[src/rtl/local_scheduler_pkg.sv]
// Shared constants for the crew scheduler: FSM states, lane ids and
// the default watchdog limit.
package local_scheduler_pkg;

  localparam logic [1:0] IDLE    = 2'b00;
  localparam logic [1:0] SERVE_C = 2'b01;
  localparam logic [1:0] SERVE_T = 2'b10;
  localparam logic [1:0] GAP     = 2'b11;

  localparam logic LANE_C = 1'b0;
  localparam logic LANE_T = 1'b1;

  localparam int TIMEOUT_DEF = 200;

endpackage

[src/rtl/local_scheduler_pend_counter.sv]
// Saturating pending-request counter; inc and dec together cancel,
// and a request arriving at the ceiling is dropped.
module pend_counter #(
  parameter int W = 3
) (
  input  logic         clk,
  input  logic         reset,
  input  logic         inc,
  input  logic         dec,
  output logic [W-1:0] count
);

  logic [W-1:0] cnt_q, cnt_d;

  always_comb begin
    cnt_d = cnt_q;
    if (inc && !dec && !(&cnt_q))
      cnt_d = cnt_q + W'(1);
    else if (dec && !inc && (|cnt_q))
      cnt_d = cnt_q - W'(1);
  end

  always_ff @(posedge clk or posedge reset) begin
    if (reset) cnt_q <= '0;
    else       cnt_q <= cnt_d;
  end

  assign count = cnt_q;

endmodule

[src/rtl/local_scheduler.sv]
// Round-robin crew scheduler between the car-wash and workshop lanes,
// with a watchdog that frees the crew from a lane that never finishes.
module local_scheduler
  import local_scheduler_pkg::*;
#(
  parameter int CNT_W   = 3,
  parameter int TIMEOUT = TIMEOUT_DEF,
  parameter int TO_W    = 8
) (
  input  logic             clk,
  input  logic             reset,
  input  logic             req_c,
  input  logic             req_t,
  input  logic             done_c,
  input  logic             done_t,
  output logic             en_c,
  output logic             en_t,
  output logic [CNT_W-1:0] pend_c,
  output logic [CNT_W-1:0] pend_t,
  output logic             busy,
  output logic             timeout,
  output logic [1:0]       state
);

  logic [1:0]      state_q, state_d;
  logic            last_q, last_d;
  logic [TO_W-1:0] wd_q, wd_d;
  logic            to_q, to_d;
  logic            grant_c, grant_t;
  logic            expire;

  assign expire = (wd_q == TO_W'(TIMEOUT - 1));

  always_comb begin
    state_d = state_q;
    to_d    = 1'b0;
    unique case (state_q)
      IDLE: begin
        if ((|pend_c) && (|pend_t))
          state_d = (last_q == LANE_T) ? SERVE_C : SERVE_T;
        else if (|pend_c)
          state_d = SERVE_C;
        else if (|pend_t)
          state_d = SERVE_T;
      end
      SERVE_C: begin
        if (done_c || expire) state_d = GAP;
        to_d = expire && !done_c;
      end
      SERVE_T: begin
        if (done_t || expire) state_d = GAP;
        to_d = expire && !done_t;
      end
      GAP:     state_d = IDLE;
      default: state_d = IDLE;
    endcase
  end

  assign grant_c = (state_q == IDLE) && (state_d == SERVE_C);
  assign grant_t = (state_q == IDLE) && (state_d == SERVE_T);

  always_comb begin
    last_d = last_q;
    if (grant_c) last_d = LANE_C;
    if (grant_t) last_d = LANE_T;
  end

  // Watchdog sits at 0 outside service, so each entry starts from zero.
  assign wd_d = (en_c || en_t) ? wd_q + TO_W'(1) : '0;

  always_ff @(posedge clk or posedge reset) begin
    if (reset) begin
      state_q <= IDLE;
      last_q  <= LANE_T;
      wd_q    <= '0;
      to_q    <= 1'b0;
    end else begin
      state_q <= state_d;
      last_q  <= last_d;
      wd_q    <= wd_d;
      to_q    <= to_d;
    end
  end

  pend_counter #(.W(CNT_W)) u_pend_c (
    .clk   (clk),
    .reset (reset),
    .inc   (req_c),
    .dec   (grant_c),
    .count (pend_c)
  );

  pend_counter #(.W(CNT_W)) u_pend_t (
    .clk   (clk),
    .reset (reset),
    .inc   (req_t),
    .dec   (grant_t),
    .count (pend_t)
  );

  assign en_c    = (state_q == SERVE_C);
  assign en_t    = (state_q == SERVE_T);
  assign busy    = en_c || en_t;
  assign timeout = to_q;
  assign state   = state_q;

endmodule
[config.mk]
export PLATFORM = asap7
export DESIGN_NAME = local_scheduler
export DESIGN_NICKNAME = d
export VERILOG_FILES = /design/src/rtl/local_scheduler_pkg.sv /design/src/rtl/local_scheduler_pend_counter.sv /design/src/rtl/local_scheduler.sv
export SDC_FILE = /design/constraint.sdc
export NUM_CORES = 1
export LEC_CHECK = 0
export BUFFER_PORTS_ARGS = -buffer_cell BUFx2_ASAP7_75t_R
export CAP_MARGIN = 20
export CORE_MARGIN = 1
export CORE_UTILIZATION = 50
export CORNER = BC
export CTS_CLUSTER_DIAMETER = 10
export DETAILED_ROUTE_END_ITERATION = 10
export PLACE_DENSITY = 0.76
export SLEW_MARGIN = 20
export SYNTH_ARGS = -nofsm -noshare
export SYNTH_HDL_FRONTEND = slang
export SYNTH_HIERARCHICAL = 1
export SYNTH_MINIMUM_KEEP_SIZE = 0
export SYNTH_SLANG_ARGS = --single-unit
[constraint.sdc]
# times in ps, capacitances in fF
create_clock -name clk -period 260 [get_ports clk]
set_clock_uncertainty 15 [all_clocks]
set_input_delay 52 -clock clk [delete_from_list [all_inputs] [get_ports clk]]
set_output_delay 52 -clock clk [all_outputs]
set_load 5 [all_outputs]
# Yosys cells after proc, flatten, opt, wreduce, memory -nomap -nowiden

Cells that the tools add are included.
Widths: inputs -> output; s select.

Bits in registers: 18
Latch bits: 0
Memory bits (writable): 0
ROM bits: 0
Input port bits: 6
Output and inout port bits: 12
Word-level logic and storage cells: 64
Memories kept: 0

$add $sub $neg: 5
Multiply operators: 0
Divide/modulo/power cells: 0
Order comparisons: 0
Equality and inequality tests: 6
Shifts and indexed selects: 0
Mux-type cells: 15
Bitwise gates (word level): 0
Reductions and logical operators: 32

Operators with widths:

| operator            | number |
|---|---|
| $logic_and 1x1->1   | 13 |
| $mux 2              | 6 |
| $mux 3              | 4 |
| $add 8x1->8 const B | 1 |
| $eq 8x8->1 const B  | 1 |
| $logic_not 1->1     | 8 |
| $mux 8              | 1 |
| $pmux 2 s4          | 1 |
| $add 3x1->3 const B | 2 |
| $eq 2x2->1 const B  | 3 |
| $reduce_and 3->1    | 2 |
| $reduce_bool 2->1   | 3 |
| $reduce_or 3->1     | 2 |
| $sub 3x1->3 const B | 2 |
| $eq 2x1->1 const B  | 2 |
| $logic_or 1x1->1    | 3 |
| $logic_not 2->1     | 1 |
| $mux 1              | 2 |
| $pmux 1 s2          | 1 |

# Depth between registers and ports, before layout

Gate-level depths: netlist of the first run.

Depth after elaboration: 11
Mapped depth: 8
Mapped depth without buffers: 7

# Hierarchy

Netlist of the first run, hierarchy kept.

Modules (own cells, without submodules):

| module          | instances | cells each | area each (um^2) | sequential area each (um^2) |
|---|---|---|---|---|
| local_scheduler | 1         | 62         | 8.967            | 4.549 |
| pend_counter    | 2         | 24         | 3.208            | 1.137 |

# Worst setup path after synthesis of the first run

Ideal clock, no wire load.

Kind: reg2reg
Start point: reg u_pend_t.cnt_q[0], in the netlist u_pend_t/count[0]
End point: reg u_pend_t.cnt_q[0], in the netlist u_pend_t/count[0]
Library setup time: 5.8 ps
Data arrival time: 221.5 ps
Path slack: 17.7 ps
Cell stages (with the launch flop): 8
Path buffers: 1
Period minus slack after synthesis: 242.3 ps
Cells stage by stage: DFFASRHQNx1 > INVx1 > OR3x1 > OA211x2 > BUFx2 > AND3x4 > AO21x1 > AO221x2

Cells in the longest elaborated chain, start to end: 11

RTL lines:

| item                                               | line                                         | RTL |
|---|---|---|
| from (decl)                                        | local_scheduler_pend_counter.sv:13           | `logic [W-1:0] cnt_q, cnt_d;` |
| from (signal assigned)                             | local_scheduler_pend_counter.sv:25           | `else cnt_q <= cnt_d;` |
| $reduce_or 3->1 *                                  | local_scheduler.sv:39, local_scheduler.sv:43 |  |
| $mux 2                                             | local_scheduler.sv:43                        | `else if (\|pend_t)` |
| $mux 2                                             | local_scheduler.sv:41                        | `else if (\|pend_c)` |
| $mux 2 *                                           | local_scheduler.sv:39                        | `if ((\|pend_c) && (\|pend_t))` |
| $pmux 2 s4 *                                       | local_scheduler.sv:37                        | `unique case (state_q)` |
| $eq 2x2->1 *                                       | local_scheduler.sv:60                        | `assign grant_t = (state_q == IDLE) && (state_d == SERVE_T);` |
| $logic_and 1x1->1 *                                | local_scheduler.sv:60                        |  |
| via grant_t                                        | local_scheduler.sv:29                        | `logic grant_c, grant_t;` |
| $logic_not 1->1                                    | local_scheduler_pend_counter.sv:17           | `if (inc && !dec && !(&cnt_q))` |
| $logic_and 1x1->1 (2 in series)                    | local_scheduler_pend_counter.sv:17           |  |
| $mux 3 / $reduce_bool 2->1 (equally long branches) | --                                           |  |

Mark *: on every way through the listed nets, which the timed path passes. The rest lies on a longest branch. The select of a mux whose other input is x is not followed.
A chain may end at the register's enable or synchronous reset.

# Worst setup path after layout of the first run

Start point: reg u_pend_t.cnt_q[0], in the netlist u_pend_t/count[0]
End point: reg u_pend_t.cnt_q[0], in the netlist u_pend_t/count[0]

Cells in the longest elaborated chain, start to end: 11

RTL lines:

| item                                               | line |
|---|---|
| $reduce_or 3->1                                    | local_scheduler_pend_counter.sv:19, local_scheduler.sv:39, local_scheduler.sv:43 |
| $mux 2                                             | local_scheduler.sv:43 |
| $mux 2                                             | local_scheduler.sv:41 |
| $mux 2                                             | local_scheduler.sv:39 |
| $pmux 2 s4                                         | local_scheduler.sv:37 |
| $eq 2x2->1                                         | local_scheduler.sv:60 |
| $logic_and 1x1->1                                  | local_scheduler.sv:60 |
| $logic_not 1->1                                    | local_scheduler_pend_counter.sv:17 |
| $logic_and 1x1->1 (2 in series)                    | local_scheduler_pend_counter.sv:17 |
| $mux 3 / $reduce_bool 2->1 (equally long branches) | -- |

Several ways; a longest one is shown, not always the timed one. The select of a mux whose other input is x is not followed.

==> summary.md, run 1 <==
| Metric | Value |
|---|---|
| Vias in the first global route | 1,019 |
| Critical path class | flop to flop |
| Largest net degree at the start of global routing | 13 |
| Root buf cell | BUFx2 |
| Grt total ovfl | 0 |
| Reg2reg end | u_pend_t/count[0] |
| DR vias | 1,060 |
| Post-synth cell types | 27 |
| Layout Nets | 152 |
| RSZ-0062 raised after global routing | no |
| CP arrival | 245 ps |
| Clock sink count | 18 |
| Outcome | finished, final reports clean |
| Clock latency on the worst-skew pair | 33 ps |
| Final hold vios | 0 |
| Boundary Pins | 18 |
| Final Wtd Congestion | 0.532 |
| CP Launch Point | u_pend_t/count[0] |
| Layout cell share with drive strength beyond 1 | 33.8% |
| Most frequent cells in the layout | BUFx2, DFFASRHQNx1, TIEHIx1 |
| Die area | 56.9 um2 |
| Area of the multi-input gates | 7.33 um2 |
| Drt drc | 0 |
| Reg2Reg Setup Slack | 32 ps |
| Die width | 7.55 um |
| Max Cap Viol | 0 |
| Final setup vio count | 0 |
| CP endpoint | u_pend_t/count[0] |
| Mapped Area | 15.4 um2 |
| Post-CTS Resized | 0 |
| Initial DRC Count | 53 |
| # H-tree levels | 1 |
| Post-CTS Setup Repair Bufs | 0 |
| Vias/cell | 5.73 |
| Fillers | 162 |
| Pre-CTS WS | 35.8 ps |
| Mean Syn Cell Area | 0.140 um2 |
| Total wire length | 246 um |
| Max FO, Critical Path | 6 |
| YS warnings | 34 |
| Clock slew at the register clock pins of the worst setup and hold paths | 23 ps |
| Worst R2R Start | u_pend_t/count[0] |
| Placed instance count | 181 |
| Fin. max-slew vios | 0 |
| Min cycle time layout | 228 ps |
| Placeable Area | 29.7 um2 |
| Maximum VDD drop | 0.0142 V |
| Req. time, crit path | 278 ps |
| GRT Total Usage | 5.61% |
| Initial core utilization | 51.7% |
| Routed Antenna Nets | 0 |
| Routed wire per std cell | 1.33 um |
| Worst Setup End Kind | flop |
| Yosys reg bits | 18 |
| Non-filler cells, final | 185 |
| P_leak | 9.15 nW |
| Pwr/cell area | 28,900 mW/mm2 |
| Sequential cell area | 6.82 um2 |
| DR pass1 iterations | 2 |
| Post-synthesis async set-or-reset flop share | 100% |
| HP Class | input port to asynchronous set/reset pin |
| Dpl hpwl | 201 um |
| Die Y | 7.55 um |
| Top FF cell, synth | DFFASRHQNx1 |
| Reg2Reg Depth | 6 |
| Buffers from clock root to sink, at most | 2 |
| CTS Hold Bufs | 0 |
| Ant. Diodes | 0 |
| Site Rows | 20 |
| IO Port Bufs | 17 |
| CP Launch Type | flop |
| Worst-Margin Slew | 77.1 ps |
| Slew margin rel. | 75.9% |
| CTS tree | done |
| Most common cell after layout, fill and taps aside | BUFx2 |
| Fin crit share | 87.6% |
| TritonCTS Buffers | 3 |
| Final WS setup | 32.2 ps |
| Global-route wire length before repair | 428 um |
| F_max | 4.39 GHz |
| Synth Instances | 110 |
| Sequential share of the synthesized area | 44.4% |
| Area grow syn2layout | 22.0% |
| Total negative setup slack | 0 ps |
==> metal layers <==
metal,track usage [%],routed length [um]
M5,2.50,9
M3,10.5,120
M4,1.87,21
M2,12.8,94
M7,0,0
M6,0,0
==> stage by stage <==
stage	area, um2	util (%)	hold slack [ps]	power, mW
6_report	18.8	63.1	1.86	0.542
5_1_grt	18.8	63.1	1.74	0.562
4_1_cts	18.8	63.1	2.05	0.545
3_5_place_dp	18.4	61.8	26.4	0.481
3_3_place_gp	18.4	61.8	25.6	0.476
2_1_floorplan	16.0	-	24.2	0.426
==> report_power, final <==
| group | leakage, nW | total (mW) | internal [mW] | switching [mW] |
|---|---|---|---|---|
| Clock | 0.283 | 0.0655 | 0.0329 | 0.0326 |
| Combinational | 6.83 | 0.305 | 0.142 | 0.163 |
| Sequential | 2.03 | 0.172 | 0.129 | 0.0432 |
==> critical path, stage by stage (launching register included) <==
cell and delay (ps):
DFFASRHQNx1 57, INVx1 19, OR3x1 29, OA211x2 38, AND3x4 27, AO21x1 16
AO221x2 25
==> synth_stat cells, types with 2 or more instances <==
cell type / instances / area (um2)
AND2x2: 5 / 0.437
AND3x1: 8 / 0.700
AND3x4: 2 / 0.408
AO21x1: 9 / 0.787
AO221x1: 2 / 0.292
AO221x2: 2 / 0.321
AOI211x1: 2 / 0.350
DFFASRHQNx1: 18 / 6.82
INVx1: 16 / 0.700
INVx3: 2 / 0.146
INVx4: 2 / 0.175
NAND2x1: 6 / 0.525
NOR2x1: 5 / 0.437
OA211x2: 2 / 0.233
OA21x2: 3 / 0.306
OAI21x1: 3 / 0.350
OR2x2: 2 / 0.175
OR3x1: 6 / 0.525
OR3x2: 2 / 0.204
TIEHIx1: 3 / 0.131
XNOR2x2: 2 / 0.321
XOR2x2: 3 / 0.481
==> worst min path at each step <==
stage | startpoint | to | depth (start not counted)
after floorplan | u_pend_c/count[2] | u_pend_c/count[2] | 1
after global placement | u_pend_c/count[2] | u_pend_c/count[2] | 1
after detailed placement | u_pend_c/count[2] | u_pend_c/count[2] | 1
after CTS | reset | u_pend_t/count[0] | 2
after global routing | reset | u_pend_c/count[1] | 2
final | reset | u_pend_c/count[0] | 2
==> flip-flops by register name, summed over array words and instances, names as in the netlist <==
signal          flops
last_q              1
state               2
timeout             1
u_pend_c/count      3
u_pend_t/count      3
wd_q                8
==> kinds of logic after synthesis <==
logic type,synth area share (%)
and+or+nand+nor,24.5
AOI/OAI and AO/OA,17.9
buffers and inverters,7.11
DFF,44.4
xor gates and xnor gates,5.21
other,0.853
==> layout make-up <==
cell class | count | share of cell area (%)
multi-input cells | 68 | 39.1
flip-flops and latches | 18 | 36.4
repair buffers | 17 | 6.60
well taps | 40 | 6.22
inverters | 20 | 5.44
tie cells | 18 | 4.20
clock buffers | 4 | 2.10
Power figures use the tool's default switching activity.
==> inputs of run 2 (changes only) <==
Settings changed: CELL_PAD_IN_SITES_DETAIL_PLACEMENT from default to 0, CELL_PAD_IN_SITES_GLOBAL_PLACEMENT from default to 1, CORE_UTILIZATION 50 to 45, PLACE_DENSITY 0.76 to 0.83.
==> summary.md, run 2 (synthesis gave the netlist of run 1 again) <==
| Metric | Value |
|---|---|
| Outcome | finished, final reports clean |
| Pwr Total | 0.541 mW |
| Clock sink count | 18 |
| Final setup vio count | 0 |
| GRT Total Usage | 5.52% |
| Critical path class | flop to flop |
| Internal power | 0.304 mW |
| Final WS setup | 31.8 ps |
| Sequential Power Share | 31.9% |
| Slew margin rel. | 76.3% |
| Max Cap Viol | 0 |
| Fin crit share | 87.8% |
| Most common cell after layout, fill and taps aside | BUFx2 |
| Clock slew at the register clock pins of the worst setup and hold paths | 22 ps |
| Reg2Reg Depth | 6 |
| Worst path slowest cell | DFFASRHQNx1 |
| IO Port Bufs | 17 |
| Combinational Power Share | 56.1% |
| Die area | 61.6 um2 |
| P_leak | 9.15 nW |
| Largest net degree at the start of global routing | 13 |
| Grt total ovfl | 0 |
| Dpl hpwl | 205 um |
| Clock power share | 12.0% |
| Ant. Diodes | 0 |
| CP Launch Type | flop |
| Placeable Area | 32.8 um2 |
| DR pass1 iterations | 2 |
| Worst stage delay on the critical path | 57 ps |
| F_max | 4.38 GHz |
| Req. time, crit path | 277 ps |
| Die Y | 7.85 um |
| Drt drc | 0 |
| Pwr/cell area | 28,700 mW/mm2 |
| Vias/cell | 5.55 |
| Maximum VDD drop | 0.0136 V |
| Clock latency on the worst-skew pair | 33 ps |
| Worst-Margin Slew | 75.8 ps |
| Switching Fraction | 43.8% |
| Min cycle time layout | 228 ps |
| RSZ-0062 raised after global routing | no |
| Routed wire per std cell | 1.35 um |
| Post-CTS Setup Repair Bufs | 0 |
| DR vias | 1,037 |
| Vias in the first global route | 1,048 |
| TritonCTS Buffers | 3 |
| Site Rows | 21 |
| Area grow syn2layout | 22.4% |
| Routed Antenna Nets | 0 |
| Fillers | 188 |
| Post-CTS Resized | 0 |
| Boundary Pins | 18 |
| Reg2Reg Setup Slack | 32 ps |
| Max FO, Critical Path | 6 |
| Final Wtd Congestion | 0.518 |
| Max reg flops | 8 |
| Root buf cell | BUFx2 |
| Die width | 7.85 um |
| Initial core utilization | 47.0% |
| Global-route wire length before repair | 434 um |
| Layout Nets | 152 |
| NetSw | 0.237 mW |
| HP Class | input port to asynchronous set/reset pin |
| Top reg by flops | wd_q |
| Most frequent cells in the layout | BUFx2, DFFASRHQNx1, TIEHIx1 |
| Total negative setup slack | 0 ps |
| Pre-CTS WS | 35.3 ps |
| Fin. max-slew vios | 0 |
| Initial DRC Count | 1 |
| CTS tree | done |
| Worst R2R Start | u_pend_t/count[0] |
| CP Cell Sequence | INVx1 -> OR3x1 -> OA211x2 -> AND3x4 -> AO21x1 -> AO221x2 |
| Reg2reg end | u_pend_t/count[0] |
| # H-tree levels | 1 |
| Buffers from clock root to sink, at most | 2 |
| CP arrival | 245 ps |
| CTS Hold Bufs | 0 |
| Layout cell share with drive strength beyond 1 | 33.8% |
| Final hold vios | 0 |
| Total wire length | 252 um |
| Worst Setup End Kind | flop |
[run 2: power groups by stage]
| stage | clock, mW | sequential (mW) | combinational, mW |
|---|---|---|---|
| 2_1_floorplan | 0 | 0.171 | 0.255 |
| 3_5_place_dp | 0 | 0.175 | 0.306 |
| 6_report | 0.0647 | 0.172 | 0.303 |
| 3_3_place_gp | 0 | 0.175 | 0.302 |
| 4_1_cts | 0.0658 | 0.173 | 0.306 |
| 5_1_grt | 0.0685 | 0.175 | 0.317 |
[run 2: worst max path at each step]
| stage | start | end | slack [ps] | depth (start not counted) |
|---|---|---|---|---|
| global route | u_pend_t/count[0] | u_pend_t/count[0] | 29 | 6 |
| floorplan | u_pend_t/count[0] | u_pend_t/count[0] | 18 | 7 |
| detailed placement | u_pend_t/count[0] | u_pend_t/count[0] | 35 | 6 |
| CTS | u_pend_c/count[0] | u_pend_t/count[0] | 32 | 7 |
| finish | u_pend_t/count[0] | u_pend_t/count[0] | 32 | 6 |
| global placement | u_pend_c/count[0] | u_pend_c/count[0] | 39 | 7 |
[run 2: area by class of cell]
class                   instances  area, um2  share of cell area (%)
inverters                      20       1.02                    5.42
flip-flops and latches         18       6.82                    36.3
multi-input cells              68       7.33                    39.0
clock buffers                   4      0.394                    2.09
well taps                      42       1.22                    6.51
tie cells                      18      0.787                    4.18
repair buffers                 17       1.24                    6.58
[run 2: metrics by stage]
stage	std cells	hold WS [ps]	utilization [%]	instance area, um2
3_5_place_dp	183	25.5	56.3	18.4
5_1_grt	187	2.84	57.5	18.8
2_1_floorplan	125	24.2	-	16.0
4_1_cts	187	2.86	57.5	18.8
6_report	187	3.00	57.5	18.8
3_3_place_gp	183	25.6	56.3	18.4
[run 2: routing by layer]
metal,wire [um],GRT usage [%]
M7,0,0
M6,0,0
M5,8,2.52
M4,22,1.67
M3,119,10.7
M2,101,12.3
[run 2: worst max-delay path: cells and delay by family, from the launching register on]
family          cells  cell delay (ps)
simple gates        2               55
buf+inv             1               19
flops               1               57
compound gates      3               79
